The PDK used here is IHP SG13G2 with a modified .lib file: the timing, capacitance and power values were changed, while the .lef, .gds and wire RC files are unchanged. All results below are for the modified .lib, and differ from what the original PDK gives.

[src/rtl/multi_mode_game_counter.sv]
// Up/down game counter with winner/loser pulses, score tallies and a game-over restart cycle.
// Optional GAMEOVER_ACK_EN adds game_ack: OVER is held until acknowledged.
module multi_mode_game_counter #(
    parameter int unsigned WIDTH       = 4,
    parameter int unsigned SCORE_W     = 4,
    parameter int unsigned SCORE_LIMIT = 15,
    parameter int unsigned STEP_SMALL  = 1,
    parameter int unsigned STEP_LARGE  = 2
) (
    input  logic               clk,
    input  logic               reset,
    input  logic               en,
    input  logic [1:0]         control,
    input  logic               INIT,
    input  logic [WIDTH-1:0]   initial_value,
`ifdef GAMEOVER_ACK_EN
    input  logic               game_ack,
`endif
    output logic [WIDTH-1:0]   counter_out,
    output logic               WINNER,
    output logic               LOSER,
    output logic [SCORE_W-1:0] winner_count,
    output logic [SCORE_W-1:0] loser_count,
    output logic               GAMEOVER,
    output logic [1:0]         WHO
);

    typedef enum logic {StPlay, StOver} state_e;

    localparam logic [WIDTH-1:0]   StepS = WIDTH'(STEP_SMALL);
    localparam logic [WIDTH-1:0]   StepL = WIDTH'(STEP_LARGE);
    localparam logic [WIDTH-1:0]   AllOnes = '1;
    localparam logic [SCORE_W-1:0] Limit = SCORE_W'(SCORE_LIMIT);

    state_e             state_q, state_d;
    logic [WIDTH-1:0]   cnt_q, cnt_d;
    logic               win_q, win_d, lose_q, lose_d;
    logic [SCORE_W-1:0] wcnt_q, wcnt_d, lcnt_q, lcnt_d;
    logic [1:0]         who_q, who_d;
    logic [WIDTH-1:0]   step;
    logic               restart;

`ifdef GAMEOVER_ACK_EN
    assign restart = game_ack;
`else
    assign restart = 1'b1;
`endif

    always_ff @(posedge clk or posedge reset) begin
        if (reset) begin
            state_q <= StPlay;
            cnt_q   <= '0;
            win_q   <= 1'b0;
            lose_q  <= 1'b0;
            wcnt_q  <= '0;
            lcnt_q  <= '0;
            who_q   <= 2'b00;
        end else begin
            state_q <= state_d;
            cnt_q   <= cnt_d;
            win_q   <= win_d;
            lose_q  <= lose_d;
            wcnt_q  <= wcnt_d;
            lcnt_q  <= lcnt_d;
            who_q   <= who_d;
        end
    end

    always_comb begin
        state_d = state_q;
        cnt_d   = cnt_q;
        win_d   = 1'b0;
        lose_d  = 1'b0;
        wcnt_d  = wcnt_q;
        lcnt_d  = lcnt_q;
        who_d   = who_q;
        step    = control[0] ? StepL : StepS;
        unique case (state_q)
            StPlay: begin
                if (INIT) begin
                    cnt_d = initial_value;
                end else if (en) begin
                    cnt_d = control[1] ? cnt_q - step : cnt_q + step;
                end
                // Only a load or a step can land on a pulse value; holds never re-pulse.
                if (INIT || en) begin
                    win_d  = (cnt_d == AllOnes);
                    lose_d = (cnt_d == '0);
                end
                if (win_d) begin
                    wcnt_d = wcnt_q + SCORE_W'(1);
                    if (wcnt_d == Limit) begin
                        state_d = StOver;
                        who_d   = 2'b10;
                    end
                end
                if (lose_d) begin
                    lcnt_d = lcnt_q + SCORE_W'(1);
                    if (lcnt_d == Limit) begin
                        state_d = StOver;
                        who_d   = 2'b01;
                    end
                end
            end
            StOver: begin
                if (restart) begin
                    state_d = StPlay;
                    cnt_d   = INIT ? initial_value : '0;
                    wcnt_d  = '0;
                    lcnt_d  = '0;
                    who_d   = 2'b00;
                end
            end
            default: state_d = StPlay;
        endcase
    end

    always_comb begin
        counter_out  = cnt_q;
        WINNER       = win_q;
        LOSER        = lose_q;
        winner_count = wcnt_q;
        loser_count  = lcnt_q;
        GAMEOVER     = (state_q == StOver);
        WHO          = who_q;
    end

endmodule
[config.mk]
export PLATFORM = ihp-sg13g2
export DESIGN_NAME = multi_mode_game_counter
export DESIGN_NICKNAME = d
export VERILOG_FILES = /design/src/rtl/multi_mode_game_counter.sv
export SDC_FILE = /design/constraint.sdc
export NUM_CORES = 1
export LEC_CHECK = 0
export BUFFER_PORTS_ARGS = -buffer_cell sg13g2_buf_2
export CAP_MARGIN = 15
export CORE_UTILIZATION = 46
export DETAILED_ROUTE_END_ITERATION = 10
export LIB_FILES = /design/modified/sg13g2_stdcell_typ_1p20V_25C.lib
export PLACE_DENSITY_LB_ADDON = 0.1
export SLEW_MARGIN = 20
export SYNTH_ARGS = -nofsm -noshare
export SYNTH_HDL_FRONTEND = slang
export SYNTH_SLANG_ARGS = --single-unit
[constraint.sdc]
create_clock -name clk -period 1.87 [get_ports clk]
set_clock_uncertainty 0.15 [all_clocks]
set_input_delay 0.2805 -clock clk [delete_from_list [all_inputs] [get_ports clk]]
set_output_delay 0.2805 -clock clk [all_outputs]
set_load 0.02 [all_outputs]
[ihp-sg13g2_excerpts/config.mk]
# From ihp-sg13g2/config.mk (excerpt)
# A value set with ?= is a default, which the design's own settings replace.
export DONT_USE_CELLS += \
sg13g2_lgcp_1 \
sg13g2_sighold \
sg13g2_slgcp_1 \
sg13g2_dfrbp_2
export IO_PLACER_V ?= Metal2
export IO_PLACER_H ?= Metal3
export MIN_ROUTING_LAYER    ?= Metal2
export MAX_ROUTING_LAYER    ?= Metal5
[ihp-sg13g2_excerpts/tech.lef]
# From ihp-sg13g2/lef/sg13g2_tech.lef (excerpt)
LAYER Metal1
  TYPE ROUTING ;
  DIRECTION HORIZONTAL ;
  PITCH 0.42 ;
  WIDTH 0.16 ;
END Metal1
LAYER Metal2
  TYPE ROUTING ;
  DIRECTION VERTICAL ;
  PITCH 0.48 ;
  WIDTH 0.20 ;
END Metal2
LAYER Metal3
  TYPE ROUTING ;
  DIRECTION HORIZONTAL ;
  PITCH 0.42 ;
  WIDTH 0.20 ;
END Metal3
LAYER Metal4
  TYPE ROUTING ;
  DIRECTION VERTICAL ;
  PITCH 0.48 ;
  WIDTH 0.20 ;
END Metal4
LAYER Metal5
  TYPE ROUTING ;
  DIRECTION HORIZONTAL ;
  PITCH 0.42 ;
  WIDTH 0.20 ;
END Metal5
# From ihp-sg13g2/lef/sg13g2_stdcell.lef (excerpt)
SITE CoreSite
  CLASS CORE ;
  SIZE 0.48 BY 3.78 ;
END CoreSite
[ihp-sg13g2_excerpts/setRC.tcl]
# From ihp-sg13g2/setRC.tcl (excerpt)
# kohm/um and pF/um, for estimates until the routed wires are extracted.
set_layer_rc -layer Metal2 -resistance 2.53519E-03 -capacitance 1.69121E-04
set_layer_rc -layer Metal3 -resistance 1.54329E-03 -capacitance 1.82832E-04
set_layer_rc -layer Metal4 -resistance 6.31424E-04 -capacitance 1.66454E-04
set_layer_rc -layer Metal5 -resistance 6.84051E-04 -capacitance 8.57431E-05
set_wire_rc -signal -resistance 2.07259E-03 -capacitance 1.73072E-04
set_wire_rc -clock -resistance 2.48603E-03 -capacitance 1.44812E-04
[ihp-sg13g2_excerpts/modified/cells.lib]
/* Modified .lib (not the original IHP SG13G2 values) */
/* An excerpt, not the whole library; the values are the modified ones that the flow read. Cells:
   for some kinds of gate, the type with the most instances after synthesis (run 1). It also covers
   part of the worst setup path after synthesis (run 1). Some of that path's arcs have their delay
   table, with only the index points near the path's slews and loads. Of an arc's conditions, only
   those that set its delay on the path are kept. The other tables are samples, cut to their first
   index points. Other cells, attributes and tables are omitted. */
/* /design/modified/sg13g2_stdcell_typ_1p20V_25C.lib (modified) */
library (sg13g2_stdcell_typ_1p20V_25C) {
  delay_model : table_lookup;
  capacitive_load_unit (1,pf);
  leakage_power_unit : "1pW";
  time_unit : "1ns";
  voltage_unit : "1V";
  nom_voltage : 1.2;
  power_lut_template (POWER_7x7ds1) {
    variable_1 : input_transition_time;
    variable_2 : total_output_net_capacitance;
  }
  lu_table_template (TIMING_DELAY_7x7ds1) {
    variable_1 : input_net_transition;
    variable_2 : total_output_net_capacitance;
  }
  power_lut_template (passive_POWER_7x1ds1) {
    variable_1 : input_transition_time;
  }
  cell (sg13g2_a21o_1) {
    area : 12.7008;
    pin (X) {
      direction : "output";
      function : "((A1*A2)+B1)";
      max_capacitance : 0.3;
      timing () {
        related_pin : "A2";
        timing_sense : positive_unate;
        timing_type : combinational;
        when : "!B1";
        cell_rise (TIMING_DELAY_7x7ds1) {
          index_1 ("0.174, 0.3294");
          index_2 ("0.001, 0.0234, 0.039");
          values ( \
            "0.159232, 0.23999, 0.289242", \
            "0.200222, 0.283188, 0.332433" \
          );
        }
      }
    }
    pin (A1) {
      direction : "input";
      capacitance : 0.0026904;
    }
    pin (A2) {
      direction : "input";
      capacitance : 0.00277927;
    }
    pin (B1) {
      direction : "input";
      capacitance : 0.00260531;
    }
  }
  cell (sg13g2_a21oi_1) {
    area : 9.072;
    cell_leakage_power : 54.949;
    pin (Y) {
      direction : "output";
      function : "!((A1*A2)+B1)";
      max_capacitance : 0.3;
      timing () {
        related_pin : "A1";
        timing_sense : negative_unate;
        timing_type : combinational;
        cell_fall (TIMING_DELAY_7x7ds1) {
          index_1 ("0.0186, 0.0966");
          index_2 ("0.001, 0.0234");
          values ( \
            "0.0442257, 0.15039", \
            "0.0768685, 0.197441" \
          );
        }
      }
    }
    pin (A1) {
      direction : "input";
      capacitance : 0.00298378;
    }
    pin (A2) {
      direction : "input";
      capacitance : 0.003019;
    }
    pin (B1) {
      direction : "input";
      capacitance : 0.00284951;
    }
  }
  cell (sg13g2_a221oi_1) {
    area : 14.5152;
    pin (Y) {
      direction : "output";
      function : "!((A1*A2)+(B1*B2)+C1)";
      max_capacitance : 0.3;
      timing () {
        related_pin : "A1";
        timing_sense : negative_unate;
        timing_type : combinational;
        when : "(A2 * B1 * !B2 * !C1)";
        cell_rise (TIMING_DELAY_7x7ds1) {
          index_1 ("0.0186, 0.0966, 0.174");
          index_2 ("0.001, 0.0234");
          values ( \
            "0.119605, 0.344232", \
            "0.151353, 0.378336", \
            "0.173388, 0.404043" \
          );
        }
      }
    }
    pin (A1) {
      direction : "input";
      capacitance : 0.00293688;
    }
    pin (A2) {
      direction : "input";
      capacitance : 0.00297245;
    }
    pin (B1) {
      direction : "input";
      capacitance : 0.00289528;
    }
    pin (B2) {
      direction : "input";
      capacitance : 0.00299038;
    }
    pin (C1) {
      direction : "input";
      capacitance : 0.00282734;
    }
  }
  cell (sg13g2_and3_1) {
    area : 12.7008;
    cell_leakage_power : 90.9304;
    pin (X) {
      direction : "output";
      function : "(A*B*C)";
      max_capacitance : 0.3;
      timing () {
        related_pin : "A";
        timing_sense : positive_unate;
        timing_type : combinational;
        cell_rise (TIMING_DELAY_7x7ds1) {
          index_1 ("0.0186, 0.0966, 0.174");
          index_2 ("0.001, 0.0234");
          values ( \
            "0.0890014, 0.163853", \
            "0.120483, 0.19584", \
            "0.143401, 0.220277" \
          );
        }
      }
    }
    pin (A) {
      direction : "input";
      capacitance : 0.00360072;
    }
    pin (B) {
      direction : "input";
      capacitance : 0.00357046;
    }
    pin (C) {
      direction : "input";
      capacitance : 0.00358192;
    }
  }
  cell (sg13g2_buf_1) {
    area : 7.2576;
    cell_leakage_power : 49.6426;
    pin (X) {
      direction : "output";
      function : "A";
      max_capacitance : 0.3;
    }
    pin (A) {
      direction : "input";
      capacitance : 0.00258026;
    }
  }
  cell (sg13g2_buf_16) {
    area : 45.36;
    pin (X) {
      direction : "output";
      function : "A";
      max_capacitance : 4.8;
      timing () {
        related_pin : "A";
        timing_sense : positive_unate;
        timing_type : combinational;
        cell_fall (TIMING_DELAY_7x7ds1) {
          index_1 ("0.0186, 0.0966");
          index_2 ("0.001, 0.3744, 0.624");
          values ( \
            "0.0454485, 0.0932832, 0.119025", \
            "0.072113, 0.120879, 0.146557" \
          );
        }
      }
    }
    pin (A) {
      direction : "input";
      capacitance : 0.0194369;
    }
  }
  cell (sg13g2_dfrbpq_1) {
    area : 48.9888;
    cell_leakage_power : 459.464;
    pin (Q) {
      direction : "output";
      function : "IQ";
      max_capacitance : 0.3;
      timing () {
        related_pin : "CLK";
        timing_sense : non_unate;
        timing_type : rising_edge;
        cell_rise (TIMING_DELAY_7x7ds1) {
          index_1 ("0.0186, 0.0966, 0.174");
          index_2 ("0.001, 0.0234");
          values ( \
            "0.137555, 0.194969", \
            "0.170617, 0.228538", \
            "0.193206, 0.25102" \
          );
        }
      }
    }
    pin (CLK) {
      direction : "input";
      capacitance : 0.00393295;
      internal_power () {
        rise_power (passive_POWER_7x1ds1) {
          index_1 ("0.0186, 0.0966");
          values ( \
            "0.00784323, 0.00756895" \
          );
        }
      }
    }
    pin (D) {
      direction : "input";
      capacitance : 0.00201586;
    }
    pin (RESET_B) {
      direction : "input";
      capacitance : 0.00722306;
    }
    ff (IQ,IQN) {
      clear : "RESET_B'";
      clocked_on : "CLK";
      next_state : "D";
    }
  }
  cell (sg13g2_inv_1) {
    area : 5.4432;
    cell_leakage_power : 35.9118;
    pin (Y) {
      direction : "output";
      function : "!(A)";
      max_capacitance : 0.3;
      timing () {
        related_pin : "A";
        timing_sense : negative_unate;
        timing_type : combinational;
        cell_rise (TIMING_DELAY_7x7ds1) {
          index_1 ("0.0186, 0.0966");
          index_2 ("0.001, 0.0234, 0.039");
          values ( \
            "0.0230325, 0.0950845, 0.143513", \
            "0.0446134, 0.142664, 0.193023" \
          );
        }
      }
    }
    pin (A) {
      direction : "input";
      capacitance : 0.00326889;
    }
  }
  cell (sg13g2_mux2_1) {
    area : 18.144;
    cell_leakage_power : 197.071;
    pin (X) {
      direction : "output";
      function : "(!S*A0)+(S*A1)";
      max_capacitance : 0.3;
      timing () {
        related_pin : "S";
        timing_sense : positive_unate;
        timing_type : combinational;
        when : "(!A0 * A1)";
        cell_rise (TIMING_DELAY_7x7ds1) {
          index_1 ("0.0966, 0.174, 0.3294");
          index_2 ("0.001, 0.0234");
          values ( \
            "0.114548, 0.185117", \
            "0.138082, 0.209768", \
            "0.173027, 0.247161" \
          );
        }
      }
    }
    pin (A0) {
      direction : "input";
      capacitance : 0.00386496;
    }
    pin (A1) {
      direction : "input";
      capacitance : 0.00400961;
    }
    pin (S) {
      direction : "input";
      capacitance : 0.00701993;
    }
  }
  cell (sg13g2_nand3_1) {
    area : 9.072;
    cell_leakage_power : 70.6197;
    pin (Y) {
      direction : "output";
      function : "!(A*B*C)";
      max_capacitance : 0.3;
      timing () {
        related_pin : "A";
        timing_sense : negative_unate;
        timing_type : combinational;
        cell_rise (TIMING_DELAY_7x7ds1) {
          index_1 ("0.0186, 0.0966");
          index_2 ("0.001, 0.0234, 0.039");
          values ( \
            "0.0230567, 0.0804485, 0.119363", \
            "0.0443648, 0.119131, 0.159297" \
          );
        }
      }
    }
    pin (A) {
      direction : "input";
      capacitance : 0.00362851;
    }
    pin (B) {
      direction : "input";
      capacitance : 0.00379196;
    }
    pin (C) {
      direction : "input";
      capacitance : 0.00375375;
    }
  }
  cell (sg13g2_nor2_1) {
    area : 7.2576;
    cell_leakage_power : 66.3388;
    pin (Y) {
      direction : "output";
      function : "!(A+B)";
      max_capacitance : 0.3;
      timing () {
        related_pin : "A";
        timing_sense : negative_unate;
        timing_type : combinational;
        cell_rise (TIMING_DELAY_7x7ds1) {
          index_1 ("0.0186, 0.0966");
          index_2 ("0.001, 0.0234");
          values ( \
            "0.029783, 0.122771", \
            "0.0465835, 0.144868" \
          );
        }
      }
      internal_power () {
        related_pin : "B";
        rise_power (POWER_7x7ds1) {
          index_1 ("0.0186, 0.0966");
          index_2 ("0.001, 0.0234");
          values ( \
            "0.00130969, 0.00155465", \
            "0.00126078, 0.00140614" \
          );
        }
      }
    }
    pin (A) {
      direction : "input";
      capacitance : 0.00422655;
    }
    pin (B) {
      direction : "input";
      capacitance : 0.00405749;
    }
  }
  cell (sg13g2_o21ai_1) {
    area : 9.072;
    cell_leakage_power : 87.3816;
    pin (Y) {
      direction : "output";
      function : "!((A1+A2)*B1)";
      max_capacitance : 0.3;
      timing () {
        related_pin : "A1";
        timing_sense : negative_unate;
        timing_type : combinational;
        cell_fall (TIMING_DELAY_7x7ds1) {
          index_1 ("0.0186, 0.0966, 0.174");
          index_2 ("0.001, 0.0234");
          values ( \
            "0.0398547, 0.12159", \
            "0.0629625, 0.151837", \
            "0.077302, 0.177416" \
          );
        }
      }
    }
    pin (A1) {
      direction : "input";
      capacitance : 0.00485503;
    }
    pin (A2) {
      direction : "input";
      capacitance : 0.00481046;
    }
    pin (B1) {
      direction : "input";
      capacitance : 0.00462187;
    }
  }
  cell (sg13g2_or2_1) {
    area : 9.072;
    pin (X) {
      direction : "output";
      function : "(A+B)";
      max_capacitance : 0.3;
      timing () {
        related_pin : "A";
        timing_sense : positive_unate;
        timing_type : combinational;
        cell_fall (TIMING_DELAY_7x7ds1) {
          index_1 ("0.0186, 0.0966");
          index_2 ("0.001, 0.0234, 0.039");
          values ( \
            "0.102928, 0.174687, 0.214678", \
            "0.135518, 0.208189, 0.248216" \
          );
        }
      }
    }
    pin (A) {
      direction : "input";
      capacitance : 0.00259219;
    }
    pin (B) {
      direction : "input";
      capacitance : 0.00241198;
    }
  }
  cell (sg13g2_or4_1) {
    area : 14.5152;
    cell_leakage_power : 106.734;
    pin (X) {
      direction : "output";
      function : "(A+B+C+D)";
      max_capacitance : 0.3;
    }
    pin (A) {
      direction : "input";
      capacitance : 0.00271724;
    }
    pin (B) {
      direction : "input";
      capacitance : 0.00262201;
    }
    pin (C) {
      direction : "input";
      capacitance : 0.00258761;
    }
    pin (D) {
      direction : "input";
      capacitance : 0.0025014;
    }
  }
  cell (sg13g2_xnor2_1) {
    area : 14.5152;
    cell_leakage_power : 138.285;
    pin (Y) {
      direction : "output";
      function : "!(A^B)";
      max_capacitance : 0.3;
      timing () {
        related_pin : "A";
        timing_sense : non_unate;
        timing_type : combinational;
        cell_rise (TIMING_DELAY_7x7ds1) {
          index_1 ("0.0186, 0.0966");
          index_2 ("0.001, 0.0234, 0.039");
          values ( \
            "0.0538521, 0.184551, 0.273584", \
            "0.0811184, 0.216397, 0.30579" \
          );
        }
      }
      internal_power () {
        related_pin : "B";
        rise_power (POWER_7x7ds1) {
          index_1 ("0.0186, 0.0966, 0.174");
          index_2 ("0.001, 0.0234, 0.039");
          values ( \
            "0.00556826, 0.00554512, 0.00541879", \
            "0.00533223, 0.00544258, 0.00541577", \
            "0.00533613, 0.00545234, 0.00541385" \
          );
        }
      }
    }
    pin (A) {
      direction : "input";
      capacitance : 0.00545314;
    }
    pin (B) {
      direction : "input";
      capacitance : 0.00493566;
    }
  }
}
Results with the modified .lib:
### Cells and area after synthesis (run 1), for the excerpt's cell types

Cells by type:

| cell | count | area of all instances (µm²) |
|---|---|---|
| dfrbpq_1 | 17 | 832.8 |
| nor2_1 | 13 | 94.3 |
| inv_1 | 11 | 59.9 |
| o21ai_1 | 10 | 90.7 |
| xnor2_1 | 9 | 130.6 |
| a21oi_1 | 8 | 72.6 |
| nand3_1 | 8 | 72.6 |
| mux2_1 | 4 | 72.6 |
| a21o_1 | 4 | 50.8 |
| and3_1 | 3 | 38.1 |
| a221oi_1 | 2 | 29.0 |
| buf_1 | 2 | 14.5 |
| buf_16 | 1 | 45.4 |
| or4_1 | 1 | 14.5 |
| or2_1 | 1 | 9.1 |
| types not in the excerpt (11) | 37 | 346.5 |
| total | 131 | 1974.0 |

### Slew, load and delay along the worst setup path after synthesis (run 1)

OpenSTA, ideal clock, no wires.

| launch | value |
|---|---|
| path type | input-to-reg |
| arrival at the input port | 0.2805 ns |

Arc by arc:

| cell | arc | edges | input transition (ns) | fanout | load capacitance (pF) | arc delay (ns) |
|---|---|---|---|---|---|---|
| buf_16 | A to X | fall to fall | 0.0000 | 8 | 0.0323 | 0.0431 |
| or2_1 | A to X | fall to fall | 0.0154 | 1 | 0.0031 | 0.1083 |
| a22oi_1 | A1 to Y | fall to rise | 0.0347 | 2 | 0.0112 | 0.1349 |
| mux2_1 | S to X | rise to rise | 0.1528 | 1 | 0.0050 | 0.1444 |
| o21ai_1 | A1 to Y | rise to fall | 0.0404 | 3 | 0.0087 | 0.0750 |
| a221oi_1 | A1 to Y | fall to rise | 0.0617 | 4 | 0.0156 | 0.2843 |
| a21o_1 | A2 to X | rise to rise | 0.2925 | 1 | 0.0030 | 0.1977 |
| a21oi_1 | A1 to Y | rise to fall | 0.0377 | 1 | 0.0020 | 0.0573 |

| end of the path | value |
|---|---|
| arrival time | 1.3254 ns |
| data required time | 1.6080 ns |
| slack | 0.2826 ns |

Results with the modified .lib:
==> impl_metrics.json, run 1 <==
{
  "grt_usage_pct": 5.85,
  "cell_taking_the_most_area_after_synthesis": "dfrbpq_1",
  "chipWidth_um": 101,
  "cp_cell_sequence": "nor2b_1 -> a22oi_1 -> mux2_1 -> o21ai_1 -> a221oi_1 -> nand2_1 -> mux2_1",
  "initial_utilization_pct": 50.4,
  "cp_max_fo": 8,
  "achievable-frequency_mhz": 596,
  "clock_path_buffers": 2,
  "slew_viol_final": 0,
  "max_slew.worst_pin.slew_ns": 0.337,
  "crit_path_end_kind": "flip-flop",
  "buffer_ports.inserted": 26,
  "irDropWorstVdd_mv": 4.97,
  "synth_area_mm2": 0.00197,
  "htreeDepth": 2,
  "clk_root_buffer_cell": "buf_2",
  "post-place-ws_ns": 0.143,
  "total_number_of_clock_tree_sinks": 17,
  "period_needed_ns": 1.68,
  "ys_seq_area_share_pct": 42.2,
  "tns_ns": 0,
  "fin_crit_sh_pct": 89.7,
  "clk-insertion-delay-late_ns": 0.14,
  "critical_path.startpoint_type": "flip-flop",
  "multi_input_area_mm2": 0.00101,
  "synth_common_cells": "17 x dfrbpq_1, 13 x nor2_1, 11 x inv_1",
  "cap_violations": 0,
  "nNetsFinal": 178,
  "first_global_vias": 1050,
  "wl_mm": 3.91,
  "cts_setup_buffers": 0,
  "yosys-top-cells-area": "dfrbpq_1 42%, xnor2_1 6.6%, nor2_1 4.8%, nor2b_1 4.6%, o21ai_1 4.6%",
  "setup_viol": 0,
  "yosys.cell_count.top_type": "dfrbpq_1",
  "via_per_inst": 5.76,
  "post_cts.resized_instances": 0,
  "hpwl_mm": 3.03,
  "setup.worst_path.class": "flip-flop to flip-flop",
  "antenna_violating_nets_post_route": 0,
  "boundaryPins": 27,
  "cpPeakStageDelay_ns": 0.33,
  "final_critical_path_setup_slack_ns": 0.193,
  "required_ns": 1.76,
  "area.sequential_um2": 833,
  "crit_buf_inv": 0,
  "grt_remaining_overflow": 0,
  "rsz0062_at_grt": "false",
  "grt_antenna_before_repair": 0,
  "pwr_density_cell_mw_per_mm2": 434,
  "dominantRegCellSynth": "dfrbpq_1",
  "count_of_filler_cells_inserted_in_the_layout": 233,
  "cts_tree": "built",
  "slowest_stage": "a221oi_1",
  "power_leakage_nw": 70.7,
  "outcome": "finished, final reports clean",
  "cts_buffers": 5,
  "grt_max_degree": 9,
  "gp_congestion": 0.472,
  "synth_area_per_inst_um2": 15.1,
  "crit_path_arrival_time_ns": 1.56,
  "cell_class_contributing_the_biggest_share_of_worst_path_delay": "compound AO/OA/AOI/OAI gates",
  "ctsHoldBuffers": 0,
  "post_layout_nonfiller_instances": 169,
  "fp.dieH_um": 101,
  "num_antenna_cells": 0,
  "max-slew-margin-rel_pct": 86.6,
  "num_tap_cells": 0,
  "synth_nets": 141,
  "cpMostUsedCell": "mux2_1",
  "die-area_mm2": 0.0101,
  "synth_seq_cells": 17,
  "worstHoldPathType": "input port to flip-flop",
  "core-area_mm2": 0.00392,
  "synth_top_cell_area_share_pct": 42.2,
  "start_of_the_worst_register_to_register_path": "counter_out[1]",
  "initial_drt_pass_iterations": 4,
  "fanout_violations": 0,
  "detail_route.wl_per_cell_um": 23.2,
  "route.detailed.drc": 0,
  "yosys_warnings": 1,
  "critical_path.startpoint": "counter_out[1]",
  "finalHoldViolations": 0,
  "area_growth_pct": 15.6,
  "route.vias.total": 973,
  "worst_hold_start": "initial_value[0]",
  "fraction_of_layout_cells_with_a_size_suffix_above_1_pct": 20.1,
  "wire_length_of_the_first_global_routing_pass_mm": 6.29,
  "clk_transition_reported_paths_ns": 0.05,
  "dp.cells": 161,
  "rows": 16,
  "drt-initial-drc-count": 43,
  "post_synth_inst_count": 131,
  "synth.lib_cells_used.distinct": 26
}
## power by group
group | switching (mW) | total [mW] | internal [mW]
Clock | 0.106 | 0.182 | 0.0756
Sequential | 0.0803 | 0.518 | 0.438
Combinational | 0.185 | 0.290 | 0.106
Total | 0.371 | 0.990 | 0.619
## final cells by class
class	count	share of cell area [%]
sequential	17	36.5
inverter	11	2.62
clock buffer	8	3.90
timing repair buffer	34	12.9
multi-input combinational	99	44.1
## path summary, 6_finish.rpt
path	endpoint	slack, ns	cells past startpoint
worst max-delay path	winner_count[2]	0.19	7
worst min-delay path	counter_out[0]	0.16	3
worst max register to register	winner_count[2]	0.19	7
worst min register to register	winner_count[0]	0.17	2
max in group asynchronous	winner_count[0]	1.06	3
min in group asynchronous	loser_count[3]	0.25	2
## logic make-up after synthesis
| group | after synthesis | synth area share, % |
|---|---|---|
| xor+xnor | 10 | 7.35 |
| compound gates | 25 | 12.9 |
| simple gates | 60 | 27.1 |
| mux | 4 | 3.68 |
| buf+inv | 15 | 6.80 |
| flops | 17 | 42.2 |
## worst reg2reg max path: stages (launching register included)
cell and delay, ns:
dfrbpq_1 0.26, nor2b_1 0.15, a22oi_1 0.16, mux2_1 0.17, o21ai_1 0.08, a221oi_1 0.33
nand2_1 0.13, mux2_1 0.15
## layer usage
layer / global-route usage, % / wire (um)
Metal5: 0 / 0
Metal4: 0 / 84
Metal3: 8.93 / 1640
Metal2: 15.2 / 2190
## per-stage QoR
step	util, %	hold WS, ns	instance area [um2]	total power [mW]
after floorplan	-	0.170	1970	0.705
after global placement	56.0	0.146	2190	0.802
after detailed placement	56.0	0.157	2190	0.815
after CTS	58.2	0.155	2280	0.998
after global routing	58.2	0.154	2280	1.06
final	58.2	0.162	2280	0.990
## sequential cells by signal (all words and copies together), names as in the netlist
name	cells
loser_count	4
WHO	2
counter_out	4
winner_count	4
GAMEOVER	1
LOSER	1
WINNER	1
## layout by cell type (no fill, tap or decap), drive strengths merged, types with 2 or more instances in the layout
cell type  netlist  final
inv             11     11
nand2b           2      2
nor2            13     13
a21o             4      4
a21oi            8      8
dfrbpq          17     17
mux2             4      4
nand4            3      3
a221oi           2      2
xnor2            9      9
nor2b           10     10
nand3            8      8
nor3             7      7
nand2            8      8
o21ai           10     10
buf              4     42
and2             2      2
and3             3      3
Note: power is estimated with default switching activity, not from simulation.
==> run 2: changes to the inputs <==
Settings changed: CORE_UTILIZATION 46 to 39.
Results with the modified .lib:
==> run 2 against run 1 <==
Sequential power shrank 0.8%. First-iteration DRC count grew to 2.6 times the previous value. Final area grew 1.6%. Routed wire length is essentially flat. Non-clock buffer count grew 1. Count of clock-buffer cells in the layout is the same. Die area grew 12%. Worst setup slack gained 0.050 ns. Cell count grew 0.59%. Critical endpoint is now GAMEOVER.
==> impl_metrics.json, run 2 (synthesis gave the netlist of run 1 again) <==
{
  "area_growth_pct": 17.5,
  "nNetsFinal": 179,
  "slowest_stage": "dfrbpq_1",
  "cp_cell_sequence": "inv_1 -> nand3_1 -> a21oi_1 -> o21ai_1 -> a221oi_1 -> buf_1 -> nand4_1 -> a21oi_1",
  "initial_drt_pass_iterations": 4,
  "worst-r2r-cell-count": 8,
  "clk_transition_reported_paths_ns": 0.03,
  "worstSetupEndpoint": "GAMEOVER",
  "count_of_filler_cells_inserted_in_the_layout": 300,
  "period_needed_ns": 1.63,
  "slew_viol_final": 0,
  "grt_remaining_overflow": 0,
  "achievable-frequency_mhz": 614,
  "setup_viol": 0,
  "power.total_mw": 1.03,
  "wl_mm": 3.92,
  "clock_path_buffers": 2,
  "cpMostUsedCell": "a21oi_1",
  "chipWidth_um": 106,
  "grt_usage_pct": 5.28,
  "num_tap_cells": 0,
  "gp_congestion": 0.472,
  "cp_max_fo": 8,
  "power_leakage_nw": 104,
  "worstHoldPathType": "flip-flop to flip-flop",
  "num_antenna_cells": 0,
  "layout.cells.most_common": "buf_2",
  "start_of_the_worst_register_to_register_path": "counter_out[2]",
  "fp.dieH_um": 106,
  "tns_ns": 0,
  "post_layout_nonfiller_instances": 170,
  "finalHoldViolations": 0,
  "crit_path_end_kind": "flip-flop",
  "die-area_mm2": 0.0113,
  "antenna_violating_nets_post_route": 0,
  "drt-initial-drc-count": 111,
  "critical_path.startpoint_type": "flip-flop",
  "r2r-end": "GAMEOVER",
  "post_cts.resized_instances": 0,
  "top_library_cells_by_usage_in_the_layout_fill_and_taps_aside": "27 x buf_2, 17 x dfrbpq_1, 13 x nor2_1, 11 x inv_1",
  "grt_antenna_before_repair": 0,
  "max-slew-margin-rel_pct": 87.7,
  "fraction_of_layout_cells_with_a_size_suffix_above_1_pct": 20.6,
  "max_slew.worst_pin.slew_ns": 0.308,
  "first_global_vias": 1040,
  "irDropWorstVdd_mv": 2.64,
  "cts_buffers": 5,
  "route.detailed.drc": 0,
  "clk_root_buffer_cell": "buf_4",
  "cpPeakStageDelay_ns": 0.23,
  "wire_length_of_the_first_global_routing_pass_mm": 6.38,
  "critical_path.startpoint": "counter_out[2]",
  "ctsHoldBuffers": 0,
  "post-place-ws_ns": 0.144,
  "dp.cells": 162,
  "setup.worst_path.class": "flip-flop to flip-flop",
  "total_number_of_clock_tree_sinks": 17,
  "cts_tree": "built",
  "hpwl_mm": 3.10,
  "core-area_mm2": 0.00480,
  "rsz0062_at_grt": "false",
  "pwr_density_cell_mw_per_mm2": 443,
  "via_per_inst": 5.85,
  "crit_path_arrival_time_ns": 1.50,
  "reg2reg_setup_slack_ns": 0.24,
  "final_critical_path_setup_slack_ns": 0.242,
  "htreeDepth": 2,
  "finalCoreUtilization_pct": 48.3,
  "required_ns": 1.74,
  "cts_setup_buffers": 0,
  "initial_utilization_pct": 41.1,
  "cap_violations": 0,
  "clk-insertion-delay-late_ns": 0.14,
  "detail_route.wl_per_cell_um": 23.0,
  "buffer_ports.inserted": 26,
  "fin_crit_sh_pct": 87.1,
  "rows": 18,
  "grt_max_degree": 9,
  "route.vias.total": 995,
  "boundaryPins": 27,
  "outcome": "finished, final reports clean",
  "fanout_violations": 0
}
## run 2: worst max-delay path, delay by kind of cell (launching register included)
| family | cells | cell delay (ns) |
|---|---|---|
| AOI/OAI and AO/OA | 4 | 0.53 |
| DFF | 1 | 0.23 |
| and+or+nand+nor | 2 | 0.34 |
| buffers and inverters | 2 | 0.26 |
## run 2: metrics by stage
stage / cell area [um2] / hold slack (ns)
floorplan: 1970 / 0.170
CTS: 2320 / 0.149
global placement: 2200 / 0.146
detailed placement: 2200 / 0.141
finish: 2320 / 0.143
global route: 2320 / 0.162
## run 2: area by class of cell
cell class	instances	area, um2	share of cell area [%]
timing repair buffer	35	303	13.1
sequential	17	833	35.9
inverter	11	59.9	2.58
clock buffer	8	116	5.01
multi-input combinational	99	1010	43.4
## run 2: how the worst min path moves through the flow
stage,start,endpoint,slack [ns],cells past startpoint
floorplan,WHO[0],WHO[0],0.17,2
global placement,WHO[0],WHO[0],0.15,2
detailed placement,WHO[0],WHO[0],0.14,2
CTS,WHO[0],WHO[0],0.15,2
global route,WHO[0],WHO[0],0.16,2
finish,WHO[0],WHO[0],0.14,2
## run 2: power breakdown
| group | total [mW] | switching (mW) | internal, mW |
|---|---|---|---|
| clock | 0.219 | 0.113 | 0.106 |
| combinational | 0.294 | 0.188 | 0.106 |
| sequential | 0.514 | 0.0748 | 0.439 |
## run 2: layer usage
layer / track usage [%] / up-vias / wire, um
Metal4: 0.263 / 4 / 105
Metal3: 8.34 / 26 / 1710
Metal5: 0 / - / 17
Metal2: 13.1 / 424 / 2080
Metal1: - / 541 / -
